`src/rtl/modboard_link_mux_if.sv`:
```
// Board-link bundle for modboard_link_mux: FTDI serial/DTR, board select and
// the per-board serial, reset, LED lines plus the heartbeat nibble.
interface modboard_link_mux_if #(
    parameter int NCH   = 4,
    parameter int SEL_W = 2
);
    logic             ftdi_dtr;
    logic             ftdi_rxd;
    logic             ftdi_txd;
    logic [SEL_W-1:0] sel;
    logic [NCH-1:0]   tgt_d0;
    logic [NCH-1:0]   tgt_d1;
    logic [NCH-1:0]   tgt_rst_n;
    logic [NCH-1:0]   tgt_led;
    logic [3:0]       hb;

    modport master (
        output ftdi_dtr, ftdi_rxd, sel, tgt_d1,
        input  ftdi_txd, tgt_d0, tgt_rst_n, tgt_led, hb
    );
    modport slave (
        input  ftdi_dtr, ftdi_rxd, sel, tgt_d1,
        output ftdi_txd, tgt_d0, tgt_rst_n, tgt_led, hb
    );
endinterface

```
`src/rtl/modboard_link_mux.sv`:
```
// Routes one FTDI UART + DTR to one of NCH boards, turning DTR falls into timed reset pulses.
// Define MODBOARD_RST_ALL_EN to pulse every board's reset (and light every LED) instead of the selected one.
module modboard_link_mux #(
    parameter int NCH      = 4,
    parameter int SEL_W    = 2,
    parameter int RST_CYC  = 16,
    parameter int HOLD_CYC = 64,
    parameter int IDLE_CYC = 8,
    parameter int ACT_CYC  = 32,
    parameter int HB_W     = 14
) (
    input  logic               pG0,
    input  logic               pRST,
    modboard_link_mux_if.slave lnk
);
    localparam int IDX_W = (NCH > 1) ? $clog2(NCH) : 1;
    localparam int IDL_W = (IDLE_CYC < 1) ? 1 : $clog2(IDLE_CYC + 1);
    localparam int ACT_W = (ACT_CYC < 1) ? 1 : $clog2(ACT_CYC + 1);
    localparam int RMAX  = (RST_CYC > HOLD_CYC) ? RST_CYC : HOLD_CYC;
    localparam int CTR_W = $clog2(RMAX + 1);
    localparam logic [IDL_W-1:0] IDLE_MAX = IDL_W'(IDLE_CYC);
    localparam logic [ACT_W-1:0] ACT_MAX  = ACT_W'(ACT_CYC);
    localparam logic [SEL_W:0]   NCH_C    = (SEL_W + 1)'(NCH);

    typedef enum logic [1:0] {IDLE, PULSE, HOLD} state_e;

    logic           dtr_s1_q, dtr_s2_q, dtr_prev_q;
    logic           rxd_s1_q, rxd_s2_q;
    logic [NCH-1:0] d1_s1_q, d1_s2_q;

    // Synchronisers idle high so reset release never looks like UART or DTR activity.
    always_ff @(posedge pG0 or negedge pRST) begin
        if (!pRST) begin
            dtr_s1_q   <= 1'b1;
            dtr_s2_q   <= 1'b1;
            dtr_prev_q <= 1'b1;
            rxd_s1_q   <= 1'b1;
            rxd_s2_q   <= 1'b1;
            d1_s1_q    <= '1;
            d1_s2_q    <= '1;
        end else begin
            dtr_s1_q   <= lnk.ftdi_dtr;
            dtr_s2_q   <= dtr_s1_q;
            dtr_prev_q <= dtr_s2_q;
            rxd_s1_q   <= lnk.ftdi_rxd;
            rxd_s2_q   <= rxd_s1_q;
            d1_s1_q    <= lnk.tgt_d1;
            d1_s2_q    <= d1_s1_q;
        end
    end

    logic [SEL_W-1:0] sel_q, sel_d;
    logic [IDX_W-1:0] sel_idx;
    logic [IDL_W-1:0] idle_ctr_q, idle_ctr_d;
    logic [ACT_W-1:0] act_ctr_q, act_ctr_d;
    logic [HB_W-1:0]  hb_ctr_q, hb_ctr_d;
    logic [NCH-1:0]   tgt_d0_q, tgt_d0_d, led_q, led_d;
    logic             ftdi_txd_q, ftdi_txd_d;
    logic             line_idle, dtr_fall;
    state_e           state_q;
    logic [CTR_W-1:0] rst_ctr_q;
    logic [NCH-1:0]   rst_n_q;

    assign sel_idx = IDX_W'(sel_q);

    always_comb begin
        line_idle  = rxd_s2_q & d1_s2_q[sel_idx];
        dtr_fall   = dtr_prev_q & ~dtr_s2_q;
        idle_ctr_d = idle_ctr_q;
        if (!line_idle)
            idle_ctr_d = '0;
        else if (idle_ctr_q != IDLE_MAX)
            idle_ctr_d = idle_ctr_q + 1'b1;
        // Switching only after a quiet line keeps a byte from being split across boards.
        sel_d = sel_q;
        if (idle_ctr_q == IDLE_MAX && state_q == IDLE && ({1'b0, lnk.sel} < NCH_C))
            sel_d = lnk.sel;
        act_ctr_d = act_ctr_q;
        if (!line_idle)
            act_ctr_d = ACT_MAX;
        else if (act_ctr_q != '0)
            act_ctr_d = act_ctr_q - 1'b1;
        hb_ctr_d            = hb_ctr_q + 1'b1;
        tgt_d0_d            = '1;
        tgt_d0_d[sel_idx]   = rxd_s2_q;
        ftdi_txd_d          = d1_s2_q[sel_idx];
        led_d               = '0;
        led_d[sel_idx]      = (act_ctr_q == '0) | hb_ctr_q[HB_W-4];
    end

    always_ff @(posedge pG0 or negedge pRST) begin
        if (!pRST) begin
            sel_q      <= '0;
            idle_ctr_q <= '0;
            act_ctr_q  <= '0;
            hb_ctr_q   <= '0;
            tgt_d0_q   <= '1;
            ftdi_txd_q <= 1'b1;
            led_q      <= '0;
        end else begin
            sel_q      <= sel_d;
            idle_ctr_q <= idle_ctr_d;
            act_ctr_q  <= act_ctr_d;
            hb_ctr_q   <= hb_ctr_d;
            tgt_d0_q   <= tgt_d0_d;
            ftdi_txd_q <= ftdi_txd_d;
            led_q      <= led_d;
        end
    end

    // DTR edges outside IDLE are dropped: dtr_prev_q keeps tracking, so nothing queues.
    always_ff @(posedge pG0 or negedge pRST) begin
        if (!pRST) begin
            state_q   <= IDLE;
            rst_ctr_q <= '0;
            rst_n_q   <= '1;
        end else begin
            case (state_q)
                IDLE: if (dtr_fall) begin
                    state_q   <= PULSE;
                    rst_ctr_q <= '0;
`ifdef MODBOARD_RST_ALL_EN
                    rst_n_q   <= '0;
`else
                    rst_n_q   <= ~(NCH'(1) << sel_idx);
`endif
                end
                PULSE: if (rst_ctr_q == CTR_W'(RST_CYC - 1)) begin
                    state_q   <= HOLD;
                    rst_ctr_q <= '0;
                    rst_n_q   <= '1;
                end else begin
                    rst_ctr_q <= rst_ctr_q + 1'b1;
                end
                HOLD: if (rst_ctr_q == CTR_W'(HOLD_CYC - 1)) begin
                    state_q   <= IDLE;
                    rst_ctr_q <= '0;
                end else begin
                    rst_ctr_q <= rst_ctr_q + 1'b1;
                end
                default: begin
                    state_q   <= IDLE;
                    rst_ctr_q <= '0;
                    rst_n_q   <= '1;
                end
            endcase
        end
    end

    assign lnk.tgt_d0    = tgt_d0_q;
    assign lnk.ftdi_txd  = ftdi_txd_q;
    assign lnk.tgt_rst_n = rst_n_q;
    // A board held in reset shows a solid LED; the reset mask is already aligned to the pulse.
    assign lnk.tgt_led   = led_q | ~rst_n_q;
    assign lnk.hb        = hb_ctr_q[HB_W-1 -: 4];
endmodule

```
`src/flat_wrapper.sv`:
```
// flat-port wrapper written by rule: the top's interface ports become plain ports
module modboard_link_mux_flat 
#(
    parameter int NCH      = 4,
    parameter int SEL_W    = 2,
    parameter int RST_CYC  = 16,
    parameter int HOLD_CYC = 64,
    parameter int IDLE_CYC = 8,
    parameter int ACT_CYC  = 32,
    parameter int HB_W     = 14
)
  (pG0, pRST, lnk_ftdi_dtr, lnk_ftdi_rxd, lnk_sel, lnk_tgt_d1, lnk_ftdi_txd, lnk_tgt_d0, lnk_tgt_rst_n, lnk_tgt_led, lnk_hb);
  modboard_link_mux_if #(.NCH(NCH), .SEL_W(SEL_W)) lnk_i ();
  input  logic pG0;
  input  logic pRST;
  input wire logic [$bits(lnk_i.ftdi_dtr)-1:0] lnk_ftdi_dtr;
  input wire logic [$bits(lnk_i.ftdi_rxd)-1:0] lnk_ftdi_rxd;
  input wire logic [$bits(lnk_i.sel)-1:0] lnk_sel;
  input wire logic [$bits(lnk_i.tgt_d1)-1:0] lnk_tgt_d1;
  output wire logic [$bits(lnk_i.ftdi_txd)-1:0] lnk_ftdi_txd;
  output wire logic [$bits(lnk_i.tgt_d0)-1:0] lnk_tgt_d0;
  output wire logic [$bits(lnk_i.tgt_rst_n)-1:0] lnk_tgt_rst_n;
  output wire logic [$bits(lnk_i.tgt_led)-1:0] lnk_tgt_led;
  output wire logic [$bits(lnk_i.hb)-1:0] lnk_hb;
  assign lnk_i.ftdi_dtr = lnk_ftdi_dtr;
  assign lnk_i.ftdi_rxd = lnk_ftdi_rxd;
  assign lnk_i.sel = lnk_sel;
  assign lnk_i.tgt_d1 = lnk_tgt_d1;
  assign lnk_ftdi_txd = lnk_i.ftdi_txd;
  assign lnk_tgt_d0 = lnk_i.tgt_d0;
  assign lnk_tgt_rst_n = lnk_i.tgt_rst_n;
  assign lnk_tgt_led = lnk_i.tgt_led;
  assign lnk_hb = lnk_i.hb;
  modboard_link_mux #(.NCH(NCH), .SEL_W(SEL_W), .RST_CYC(RST_CYC), .HOLD_CYC(HOLD_CYC), .IDLE_CYC(IDLE_CYC), .ACT_CYC(ACT_CYC), .HB_W(HB_W)) u_core (.pG0(pG0), .pRST(pRST), .lnk(lnk_i));
endmodule
```
`config.mk`:
```
export PLATFORM = asap7
export DESIGN_NAME = modboard_link_mux_flat
export DESIGN_NICKNAME = d
export VERILOG_FILES = /design/src/rtl/modboard_link_mux_if.sv /design/src/rtl/modboard_link_mux.sv /design/src/flat_wrapper.sv
export SDC_FILE = /design/constraint.sdc
export NUM_CORES = 1
export LEC_CHECK = 0
export BUFFER_PORTS_ARGS = -buffer_cell BUFx3_ASAP7_75t_R
export CAP_MARGIN = 20
export CORE_UTILIZATION = 59
export CORNER = TC
export DETAILED_ROUTE_END_ITERATION = 10
export GPL_ROUTABILITY_DRIVEN = 0
export PLACE_DENSITY = 0.81
export SYNTH_ARGS = -nofsm -noshare
export SYNTH_HDL_FRONTEND = slang
export SYNTH_SLANG_ARGS = --single-unit
```
`constraint.sdc`:
```
# times in ps, capacitances in fF
create_clock -name pG0 -period 310 [get_ports pG0]
set_clock_uncertainty 5 [all_clocks]
set_input_delay 15.5 -clock pG0 [delete_from_list [all_inputs] [get_ports pG0]]
set_output_delay 15.5 -clock pG0 [all_outputs]
set_load 5 [all_outputs]
```
==> impl_results.md, run 1 <==
- Post-Syn Instances: 242
- GR Util All Layers: 0.0875
- DRT Pass-1 Iters: 4
- Drt initial violations: 66
- Final HPWL DP: 416 um
- Synthesis-stage register bit count: 61
- Max cap viols: 0
- Final hold vios: 0
- Total area of sequential cells: 23.1 um^2
- Synth top area share: 0.590
- H-tree lvl count: 3
- IO Count: 27
- CTS tree: built
- Rows: 29
- Crit path cell chain: OR5x1 -> OR4x2 -> OR4x1 -> XNOR2x1
- Buffer type at the clock tree root: BUFx2
- Initial Utilization: 0.618
- Gr ovfl total: 0
- Synth area leader: DFFASRHQNx1
- Synth-to-layout area growth: 26.2%
- Vias/cell: 6.03
- Setup WS post-layout: 35.1 ps
- GR Layer Usage M4: 0.0246
- Data arrival, critical path: 315 ps
- CTS buffer count: 9
- Buffers on Ports: 26
- DR vias: 2591
- Hold Crit Class: input pin to async pin
- Synth area leaders: DFFASRHQNx1 59%, INVx1 4.2%, XOR2x2 3.3%, AND3x1 2.9%, NAND2x1 2.9%
- Crit path buf inv count: 0
- DIE HEIGHT: 10.2 um
- Cell family with most CP delay: simple AND/OR/NAND/NOR gates
- Mapped Avg Cell Area: 0.162 um^2
- Max Slew Vio Count: 0
- Final nets: 378
- Status: finished clean
- Chip Width: 10.2 um
- Leak Pwr: 35.9 nW
- Vias in the first global route: 2520
- Share of layout cells above drive strength 1: 0.323
- Pwr Density: 9890 nW/um^2
- CTS Buffer Depth: 2
- Fin crit share: 0.887
- Setup violators final: 0
- Tightest Pin Transition: 169 ps
- Critical-path maximum fanout: 6
- RSZ-0062 raised after global routing: false
- Critical path's slowest cell: DFFASRHQNx1
- M2 Track Usage GR: 0.174
- Die ar.: 103 um^2
- Clock-pin slew on the worst setup and hold paths: 36 ps
- Area of the multi-input gates: 13.4 um^2
- Global-route wire length before repair: 1130 um
- Inserted Diodes: 0
- VDD IR max: 2.39 mV
- Sequential fraction of the synthesis area: 0.590
- Fmax: 3.64 GHz
- Final Critical Period: 275 ps
- Synth unique cells: 24
- Clk sinks: 61
- Crit. End Element: register
- Crit path required time: 350 ps
- Max_slew headroom: 0.471
- Crit Path Class: register to register
- Syn. warnings: 1
- Antenna Violating Nets Remaining: 0
- Worst-Skew Late Latency: 63 ps
- Setup slack at placement: 36.2 ps
- Pin count of the biggest net entering global routing: 32
- DR WL/cell: 1.52 um
- Top Usage Layer GRT: M3
- Setup crit start kind: register
- Total negative setup slack: 0 ps
- Core ar.: 63.4 um^2
- CP peak stage delay: 77 ps
- DRT Wirelength: 653 um
- DRC viols: 0
- Fill cells: 297
- Postcts setup bufs: 0
- Post-Synthesis Cell Area: 39.2 um^2
- GRT M3 Usage: 0.193
[cells in the final DEF, fill, tap and decap left out, drive strengths merged]
cell type,Yosys,final
AND3,13,13
OR3,13,13
TIEHI,1,61
OR5,1,1
BUF,13,80
INV,38,41
NAND2,13,13
OA21,6,6
AO32,1,1
AND4,8,8
OAI21,9,9
XOR2,8,8
NOR2,7,7
DFFASRHQN,61,61
AOI21,8,8
XNOR2,5,5
NAND3,1,1
AND2,8,8
OR2,4,4
OR4,6,6
OA211,8,8
AO21,10,10
[metal layers]
metal	wire length, um	part of all wire	vias to the layer above
M1	-	-	974
M2	205	0.31	1430
M3	366	0.56	157
M4	56	0.086	30
M5	25	0.038	0
M6	0	0	0
M7	0	0	-
[report_power, final]
group          internal, mW  switching [mW]
Clock                0.0604          0.0848
Sequential            0.187          0.0175
Combinational        0.0629          0.0767
[synth_stat cells, drive strengths merged]
| cell type | n |
|---|---|
| OA211 | 8 |
| AND4 | 8 |
| XNOR2 | 5 |
| XOR2 | 8 |
| BUF | 13 |
| NAND2 | 13 |
| AO32 | 1 |
| OR2 | 4 |
| AND2 | 8 |
| OR5 | 1 |
| OA21 | 6 |
| NAND3 | 1 |
| AO21 | 10 |
| OAI21 | 9 |
| TIEHI | 1 |
| DFFASRHQN | 61 |
| AOI21 | 8 |
| OR3 | 13 |
| INV | 38 |
| NOR2 | 7 |
| OR4 | 6 |
| AND3 | 13 |
[cell families (layout without fill, tap and decap cells)]
logic type,after synthesis,count (layout),synth area share
simple gates,74,74,0.173
compound gates,42,42,0.115
other cells,1,61,0.00112
xor+xnor,13,13,0.0543
buf+inv,51,121,0.0665
flops,61,61,0.590
[sequential cells by signal, indices dropped and copies added, names as in the netlist]
register / count
u_core.dtr_s2_q: 1
u_core.d1_s2_q: 4
u_core.dtr_s1_q: 1
u_core.sel_idx: 2
u_core.dtr_prev_q: 1
u_core.lnk.tgt_rst_n: 4
u_core.rst_ctr_q: 7
u_core.act_ctr_q: 6
u_core.led_q: 4
u_core.lnk.ftdi_txd: 1
u_core.idle_ctr_q: 4
u_core.rxd_s1_q: 1
u_core.lnk.tgt_d0: 4
u_core.d1_s1_q: 4
u_core.hb_ctr_q: 14
u_core.state_q: 2
u_core.rxd_s2_q: 1
[worst paths after layout]
kind	from	to	slack (ps)	cells after the start
worst min-delay path	pRST	u_core.idle_ctr_q[3]	5	5
worst max register to register	u_core.hb_ctr_q[1]	u_core.hb_ctr_q[11]	35	4
min in group pG0	lnk_tgt_d1[1]	u_core.d1_s1_q[1]	9	5
worst min register to register	u_core.d1_s1_q[0]	u_core.d1_s2_q[0]	34	1
worst max-delay path	u_core.hb_ctr_q[1]	u_core.hb_ctr_q[11]	35	4
max in group asynchronous	pRST	u_core.lnk.tgt_rst_n[2]	173	5
[cell type report]
cell class                      count  share of cell area
Clock inverter                      3             0.00471
Multi-Input combinational cell    129               0.272
Inverter                           38              0.0336
Sequential cell                    61               0.467
Clock buffer                       12              0.0224
Timing Repair Buffer               68               0.113
Tap cell                           58              0.0342
Tie cell                           61              0.0539
[worst register-to-register path, delay by kind of cell (launching register included)]
kind	cells	stage delay, ps
flops	1	77
xor+xnor	1	14
simple gates	3	164
[per-stage QoR]
| stage | util | hold slack [ps] | power (mW) | cells | area, um^2 |
|---|---|---|---|---|---|
| final | 0.780 | 5.19 | 0.489 | 430 | 49.5 |
| after CTS | 0.780 | 6.07 | 0.487 | 430 | 49.5 |
| after floorplan | - | -16.2 | 0.320 | 302 | 41.8 |
| after detailed placement | 0.720 | 14.6 | 0.342 | 381 | 45.7 |
| after global routing | 0.780 | 2.13 | 0.505 | 430 | 49.5 |
| after global placement | 0.720 | 14.5 | 0.340 | 381 | 45.7 |
[timing repair]
action                                 4_1_cts  5_1_grt
hold buffers                                34        0
endpoints found under the hold margin       39        0
resized for setup                            0        0
setup endpoints to repair                    0        0
(Power assumes the default switching activity.)
==> inputs of run 2 (changes only) <==
--- a/config.mk
+++ b/config.mk
@@ -7,11 +7,11 @@
 export LEC_CHECK = 0
 export BUFFER_PORTS_ARGS = -buffer_cell BUFx3_ASAP7_75t_R
 export CAP_MARGIN = 20
-export CORE_UTILIZATION = 59
+export CORE_UTILIZATION = 44
 export CORNER = TC
 export DETAILED_ROUTE_END_ITERATION = 10
 export GPL_ROUTABILITY_DRIVEN = 0
-export PLACE_DENSITY = 0.81
+export SETUP_SLACK_MARGIN = 5.0
 export SYNTH_ARGS = -nofsm -noshare
 export SYNTH_HDL_FRONTEND = slang
 export SYNTH_SLANG_ARGS = --single-unit
==> impl_results.md, run 2 (same netlist as run 1, synthesis figures left out) <==
- Global-route wire length before repair: 1020 um (-9.2%)
- DRT Wirelength: 594 um (-9.0%)
- Setup slack at placement: 36.6 ps (+0.407 ps)
- Critical-path maximum fanout: 6 (unchanged)
- Pin count of the biggest net entering global routing: 25 (-22%)
- Gr ovfl total: 0 (unchanged)
- Inserted Diodes: 0 (unchanged)
- H-tree lvl count: 3 (unchanged)
- Total negative setup slack: 0 ps (unchanged)
- IO Count: 27 (unchanged)
- DRC viols: 0 (unchanged)
- Vias/cell: 5.65 (-6.3%)
- CTS Buffer Depth: 2 (unchanged)
- Rows: 34 (+17%)
- Final hold vios: 0 (unchanged)
- Final HPWL DP: 400 um (-3.8%)
- Vias in the first global route: 2363 (-6.2%)
- Setup crit start kind: register
- DR WL/cell: 1.35 um (-11%)
- R2R depth: 4 (unchanged)
- Crit path buf inv count: 0 (unchanged)
- Clk sinks: 61 (unchanged)
- Final nets: 378 (unchanged)
- Synth-to-layout area growth: 27.4%
- Tightest Pin Transition: 108 ps (-61.7 ps)
- Worst reg2reg path endpoint: u_core.hb_ctr_q[11]
- Fin crit share: 0.885 (-0.00185)
- Crit path required time: 349 ps (about the same)
- CTS tree: built
- Leak Pwr: 36.1 nW (+0.52%)
- Fmax: 3.65 GHz (+0.21%)
- DIE HEIGHT: 11.4 um (+13%)
- Chip Width: 11.4 um (+13%)
- Critical path's slowest cell: DFFASRHQNx1
- Pwr Density: 10200 nW/um^2 (+2.7%)
- Final Critical Period: 274 ps (-0.572 ps)
- Post-layout instance area: 50.0 um^2 (+0.91%)
- RSZ-0062 raised after global routing: false
- VDD IR max: 2.74 mV (+15%)
- Hold Crit Class: input pin to async pin
- Clock-pin slew on the worst setup and hold paths: 32 ps (-4 ps)
- Share of layout cells above drive strength 1: 0.324 (+0.00182)
- Setup WS post-layout: 35.7 ps (+0.572 ps)
- GR Util All Layers: 0.0601 (-0.0274)
- Crit. End Element: register
- Most frequent cells in the layout: 61 x DFFASRHQNx1, 61 x TIEHIx1, 44 x BUFx2, 38 x INVx1, 34 x BUFx3
- Worst-Skew Late Latency: 62 ps (about the same)
- Crit path cell chain: OR5x1 -> OR4x2 -> OR4x1 -> XNOR2x1
- Placed Area: 45.9 um^2 (+0.38%)
- Largest Register: u_core.hb_ctr_q
- Initial Utilization: 0.455 (-0.164)
- Drt initial violations: 57 (-14%)
- R2r setup slk: 36 ps (about the same)
- Cell family with most CP delay: simple AND/OR/NAND/NOR gates
- DR vias: 2490 (-3.9%)
- Buffers on Ports: 26 (unchanged)
- Fill cells: 488 (+64%)
- Data arrival, critical path: 313 ps (-2 ps)
- Status: finished clean
- Max cap viols: 0 (unchanged)
- DRT Pass-1 Iters: 3 (-1)
- CP peak stage delay: 77 ps (about the same)
- Antenna Violating Nets Remaining: 0 (unchanged)
- Max_slew headroom: 0.664 (+0.193)
- Top flop regs: u_core.hb_ctr_q (14), u_core.rst_ctr_q (7), u_core.act_ctr_q (6)
- Postcts setup bufs: 0 (unchanged)
- Die ar.: 131 um^2 (+27%)
- Total area of sequential cells: 23.1 um^2 (unchanged)
- Max Slew Vio Count: 0 (unchanged)
- Buffer type at the clock tree root: BUFx2
- Start of the worst register-to-register path: u_core.hb_ctr_q[1]
- Largest register FFs: 14 (unchanged)
- CTS buffer count: 9 (unchanged)
- Setup violators final: 0 (unchanged)
- Crit Path Class: register to register
- Core ar.: 86.3 um^2 (+36%)
- Post_cts resized: 0 (unchanged)
- Area of the multi-input gates: 13.4 um^2 (unchanged)
run 2: cell type report:
class / instances / share of cell area
sequential: 61 / 0.463
multi-input combinational: 129 / 0.269
timing repair buffer: 68 / 0.109
tie: 61 / 0.0534
tap: 68 / 0.0397
inverter: 38 / 0.0333
clock buffer: 14 / 0.0292
clock inverter: 2 / 0.00321
run 2: report_power, final:
| group | switching (mW) | leakage (nW) | internal, mW | total, mW |
|---|---|---|---|---|
| Combinational | 0.0770 | 24.1 | 0.0630 | 0.140 |
| Sequential | 0.0169 | 10.2 | 0.187 | 0.204 |
| Clock | 0.0826 | 1.88 | 0.0804 | 0.163 |
run 2: how the worst max path moves through the flow:
stage                        start                      end  slack [ps]  depth (start not counted)
2_1_floorplan  u_core.rst_ctr_q[0]  u_core.lnk.tgt_rst_n[0]          25                          5
5_1_grt         u_core.hb_ctr_q[1]      u_core.hb_ctr_q[11]          29                          4
6_report        u_core.hb_ctr_q[1]      u_core.hb_ctr_q[11]          36                          4
3_5_place_dp    u_core.hb_ctr_q[1]      u_core.hb_ctr_q[11]          37                          4
3_3_place_gp    u_core.hb_ctr_q[1]      u_core.hb_ctr_q[11]          39                          4
4_1_cts         u_core.hb_ctr_q[1]      u_core.hb_ctr_q[11]          34                          4
run 2: repair_timing:
action                                 CTS  global route
hold buffers                            34             0
endpoints found under the hold margin   53             0
setup endpoints to repair                0             0
run 2: worst min-delay path, stage by stage:
cell and delay (ps):
BUFx2 13, BUFx2 15, BUFx2 16, BUFx3 42
run 2: per-stage QoR:
stage                      util  hold slack, ps  power, mW  std cells
final                     0.579            9.21      0.507        441
after global routing      0.579            5.21      0.526        441
after CTS                 0.579            7.12      0.509        441
after detailed placement  0.532            14.6      0.343        391
after global placement    0.532            14.5      0.341        391
after floorplan               -           -16.2      0.320        302
run 2: per-layer routing:
| metal | vias up | global-route usage | wire, um |
|---|---|---|---|
| M2 | 1387 | 0.127 | 230 |
| M1 | 974 | - | - |
| M7 | - | 0 | 0 |
| M5 | 0 | 0.0261 | 22 |
| M3 | 102 | 0.119 | 301 |
| M4 | 27 | 0.0246 | 38 |
| M6 | 0 | 0 | 0 |
==> inputs of run 3 (changes only) <==
--- a/config.mk
+++ b/config.mk
@@ -5,6 +5,7 @@
 export SDC_FILE = /design/constraint.sdc
 export NUM_CORES = 1
 export LEC_CHECK = 0
+export ABC_CLOCK_PERIOD_IN_PS = 310
 export BUFFER_PORTS_ARGS = -buffer_cell BUFx3_ASAP7_75t_R
 export CAP_MARGIN = 20
 export CORE_UTILIZATION = 44
==> constraint.sdc (replaced) <==
# times in ps, capacitances in fF
create_clock -name pG0 -period 310 [get_ports pG0]
set_clock_uncertainty 5 [all_clocks]
set_input_delay 31 -clock pG0 [delete_from_list [all_inputs] [get_ports pG0]]
set_output_delay 31 -clock pG0 [all_outputs]
set_load 5 [all_outputs]
==> impl_results.md, run 3 (same netlist as run 1, synthesis figures left out) <==
- Status: finished clean
- Share of layout cells above drive strength 1: 0.306 (-0.0186)
- Final hold vios: 0 (unchanged)
- Power consumption: 0.505 mW (-0.43%)
- Net switching power: 0.176 mW (-0.52%)
- Placed Instances: 391 (unchanged)
- Critical path's slowest cell: DFFASRHQNx1
- Tightest Pin Transition: 177 ps (+69.7 ps)
- RSZ-0062 raised after global routing: false
- Fmax: 3.64 GHz (about the same)
- Max cap viols: 0 (unchanged)
- Gr ovfl total: 0 (unchanged)
- Finished Layout Cells: 431 (-2.3%)
- Area of the multi-input gates: 13.4 um^2 (unchanged)
- Antenna Violating Nets Remaining: 0 (unchanged)
- Pin count of the biggest net entering global routing: 47 (+88%)
- Max_slew headroom: 0.446 (-0.218)
- Crit. End Element: register
- H-tree lvl count: 3 (unchanged)
- Rows: 34 (unchanged)
- Initial Utilization: 0.455 (unchanged)
- CP peak stage delay: 77 ps (about the same)
- Buffer type at the clock tree root: BUFx2
- Postcts setup bufs: 0 (unchanged)
- CTS buffer count: 9 (unchanged)
- Setup slack at placement: 36.6 ps (unchanged)
- Setup crit start kind: register
- Logic pwr share: 0.274 (-0.002)
- DRT Pass-1 Iters: 3 (unchanged)
- IO Count: 27 (unchanged)
- DR WL/cell: 1.32 um (-1.8%)
- Final nets: 368 (-2.6%)
- Drt initial violations: 67 (+18%)
- Global-route wire length before repair: 982 um (-3.9%)
- Clk sinks: 61 (unchanged)
- Fill cells: 494 (+1.2%)
- Largest Register: u_core.hb_ctr_q
- Core ar.: 86.3 um^2 (unchanged)
- Inserted Diodes: 0 (unchanged)
- Synth-to-layout area growth: 25.5%
- Max Slew Vio Count: 0 (unchanged)
- Final Critical Period: 275 ps (+0.262 ps)
- CTS Buffer Depth: 2 (unchanged)
- DIE HEIGHT: 11.4 um (unchanged)
- Buffers on Ports: 26 (unchanged)
- DRT Wirelength: 570 um (-4.0%)
- Crit Path Class: register to register
- DRC viols: 0 (unchanged)
- Hold WS: 8.79 ps (-0.419 ps)
- CTS tree: built
- Largest register FFs: 14 (unchanged)
- Die ar.: 131 um^2 (unchanged)
- GR Util All Layers: 0.0574 (-0.00271)
- Sequential Power Share: 0.404 (+0.002)
- VDD IR max: 2.74 mV (+0.17%)
- Data arrival, critical path: 313 ps (about the same)
- Vias/cell: 5.68 (+0.59%)
- Chip Width: 11.4 um (unchanged)
- Worst-Skew Late Latency: 63 ps (about the same)
- Total area of sequential cells: 23.1 um^2 (unchanged)
- Setup WS post-layout: 35.4 ps (-0.262 ps)
- Most frequent cells in the layout: 61 x DFFASRHQNx1, 61 x TIEHIx1, 38 x INVx1, 34 x BUFx2, 34 x BUFx3
- Total negative setup slack: 0 ps (unchanged)
- Clock-pin slew on the worst setup and hold paths: 33 ps (about the same)
- Cell family with most CP delay: simple AND/OR/NAND/NOR gates
- Sw Share: 0.348 (about the same)
- Final HPWL DP: 400 um (unchanged)
- Hold Crit Class: input pin to register
- Critical-path maximum fanout: 6 (unchanged)
- Crit path cell chain: OR5x1 -> OR4x2 -> OR4x1 -> XNOR2x1
- Fin crit share: 0.886 (about the same)
- Vias in the first global route: 2296 (-2.8%)
- Setup violators final: 0 (unchanged)
- Clock power share: 0.322 (about the same)
- Pwr Density: 10300 nW/um^2 (+1.0%)
- Power Internal: 0.329 mW (-0.38%)
- Crit path required time: 349 ps (about the same)
- Crit path buf inv count: 0 (unchanged)
- Leak Pwr: 35.3 nW (-2.2%)
- Top flop regs: u_core.hb_ctr_q (14), u_core.rst_ctr_q (7), u_core.act_ctr_q (6)
- DR vias: 2448 (-1.7%)
## run 3: changes by cell type in the layout (fill, tap and decap cells not counted)
cell | previous run | this run
BUFx2 | 44 | 34
## run 3: layer usage
layer	vias to the layer above	wire length, um	track usage	share of wire
M4	27	37	0.0240	0.065
M7	-	0	0	0
M2	1373	224	0.123	0.39
M6	0	0	0	0
M5	0	24	0.0267	0.042
M1	954	-	-	-
M3	94	284	0.110	0.50
## run 3: stage by stage
stage	instance area (um^2)	util
after CTS	49.1	0.570
final	49.2	0.571
after floorplan	41.8	-
after global placement	45.9	0.532
after global routing	49.2	0.571
after detailed placement	45.9	0.532
## run 3: worst register-to-register path, delay by kind of cell, from the launching register on
family / cells / stage delay [ps]
simple gates: 3 / 162
flops: 1 / 77
xor+xnor: 1 / 14
## run 3: repair_timing
action,4_1_cts,5_1_grt
endpoints found under the hold margin,31,1
hold buffers,23,1
gates resized for setup,0,0
## run 3: path summary, 6_finish.rpt
check / startpoint / endpoint / slack [ps] / cells past startpoint
setup / recovery: u_core.hb_ctr_q[1] / u_core.hb_ctr_q[11] / 35 / 4
hold / removal: lnk_ftdi_rxd / u_core.rxd_s1_q / 9 / 4
setup reg to reg: u_core.hb_ctr_q[1] / u_core.hb_ctr_q[11] / 35 / 4
hold reg to reg: u_core.d1_s1_q[1] / u_core.d1_s2_q[1] / 36 / 1
max in group asynchronous: pRST / u_core.hb_ctr_q[4] / 193 / 4
min in group asynchronous: pRST / u_core.sel_idx[1] / 14 / 3
## run 3: power groups by stage
stage / registers [mW] / clock network, mW / logic, mW
final: 0.204 / 0.163 / 0.138
after global routing: 0.205 / 0.173 / 0.146
after CTS: 0.204 / 0.165 / 0.138
after detailed placement: 0.210 / 0 / 0.133
after global placement: 0.209 / 0 / 0.132
after floorplan: 0.206 / 0 / 0.114
## run 3: final cells by class
class,instances,area share
clock inverters,2,0.00326
clock buffers,14,0.0296
multi-input cells,129,0.273
well taps,68,0.0403
inverters,38,0.0338
tie cells,61,0.0542
flip-flops and latches,61,0.470
repair buffers,58,0.0960
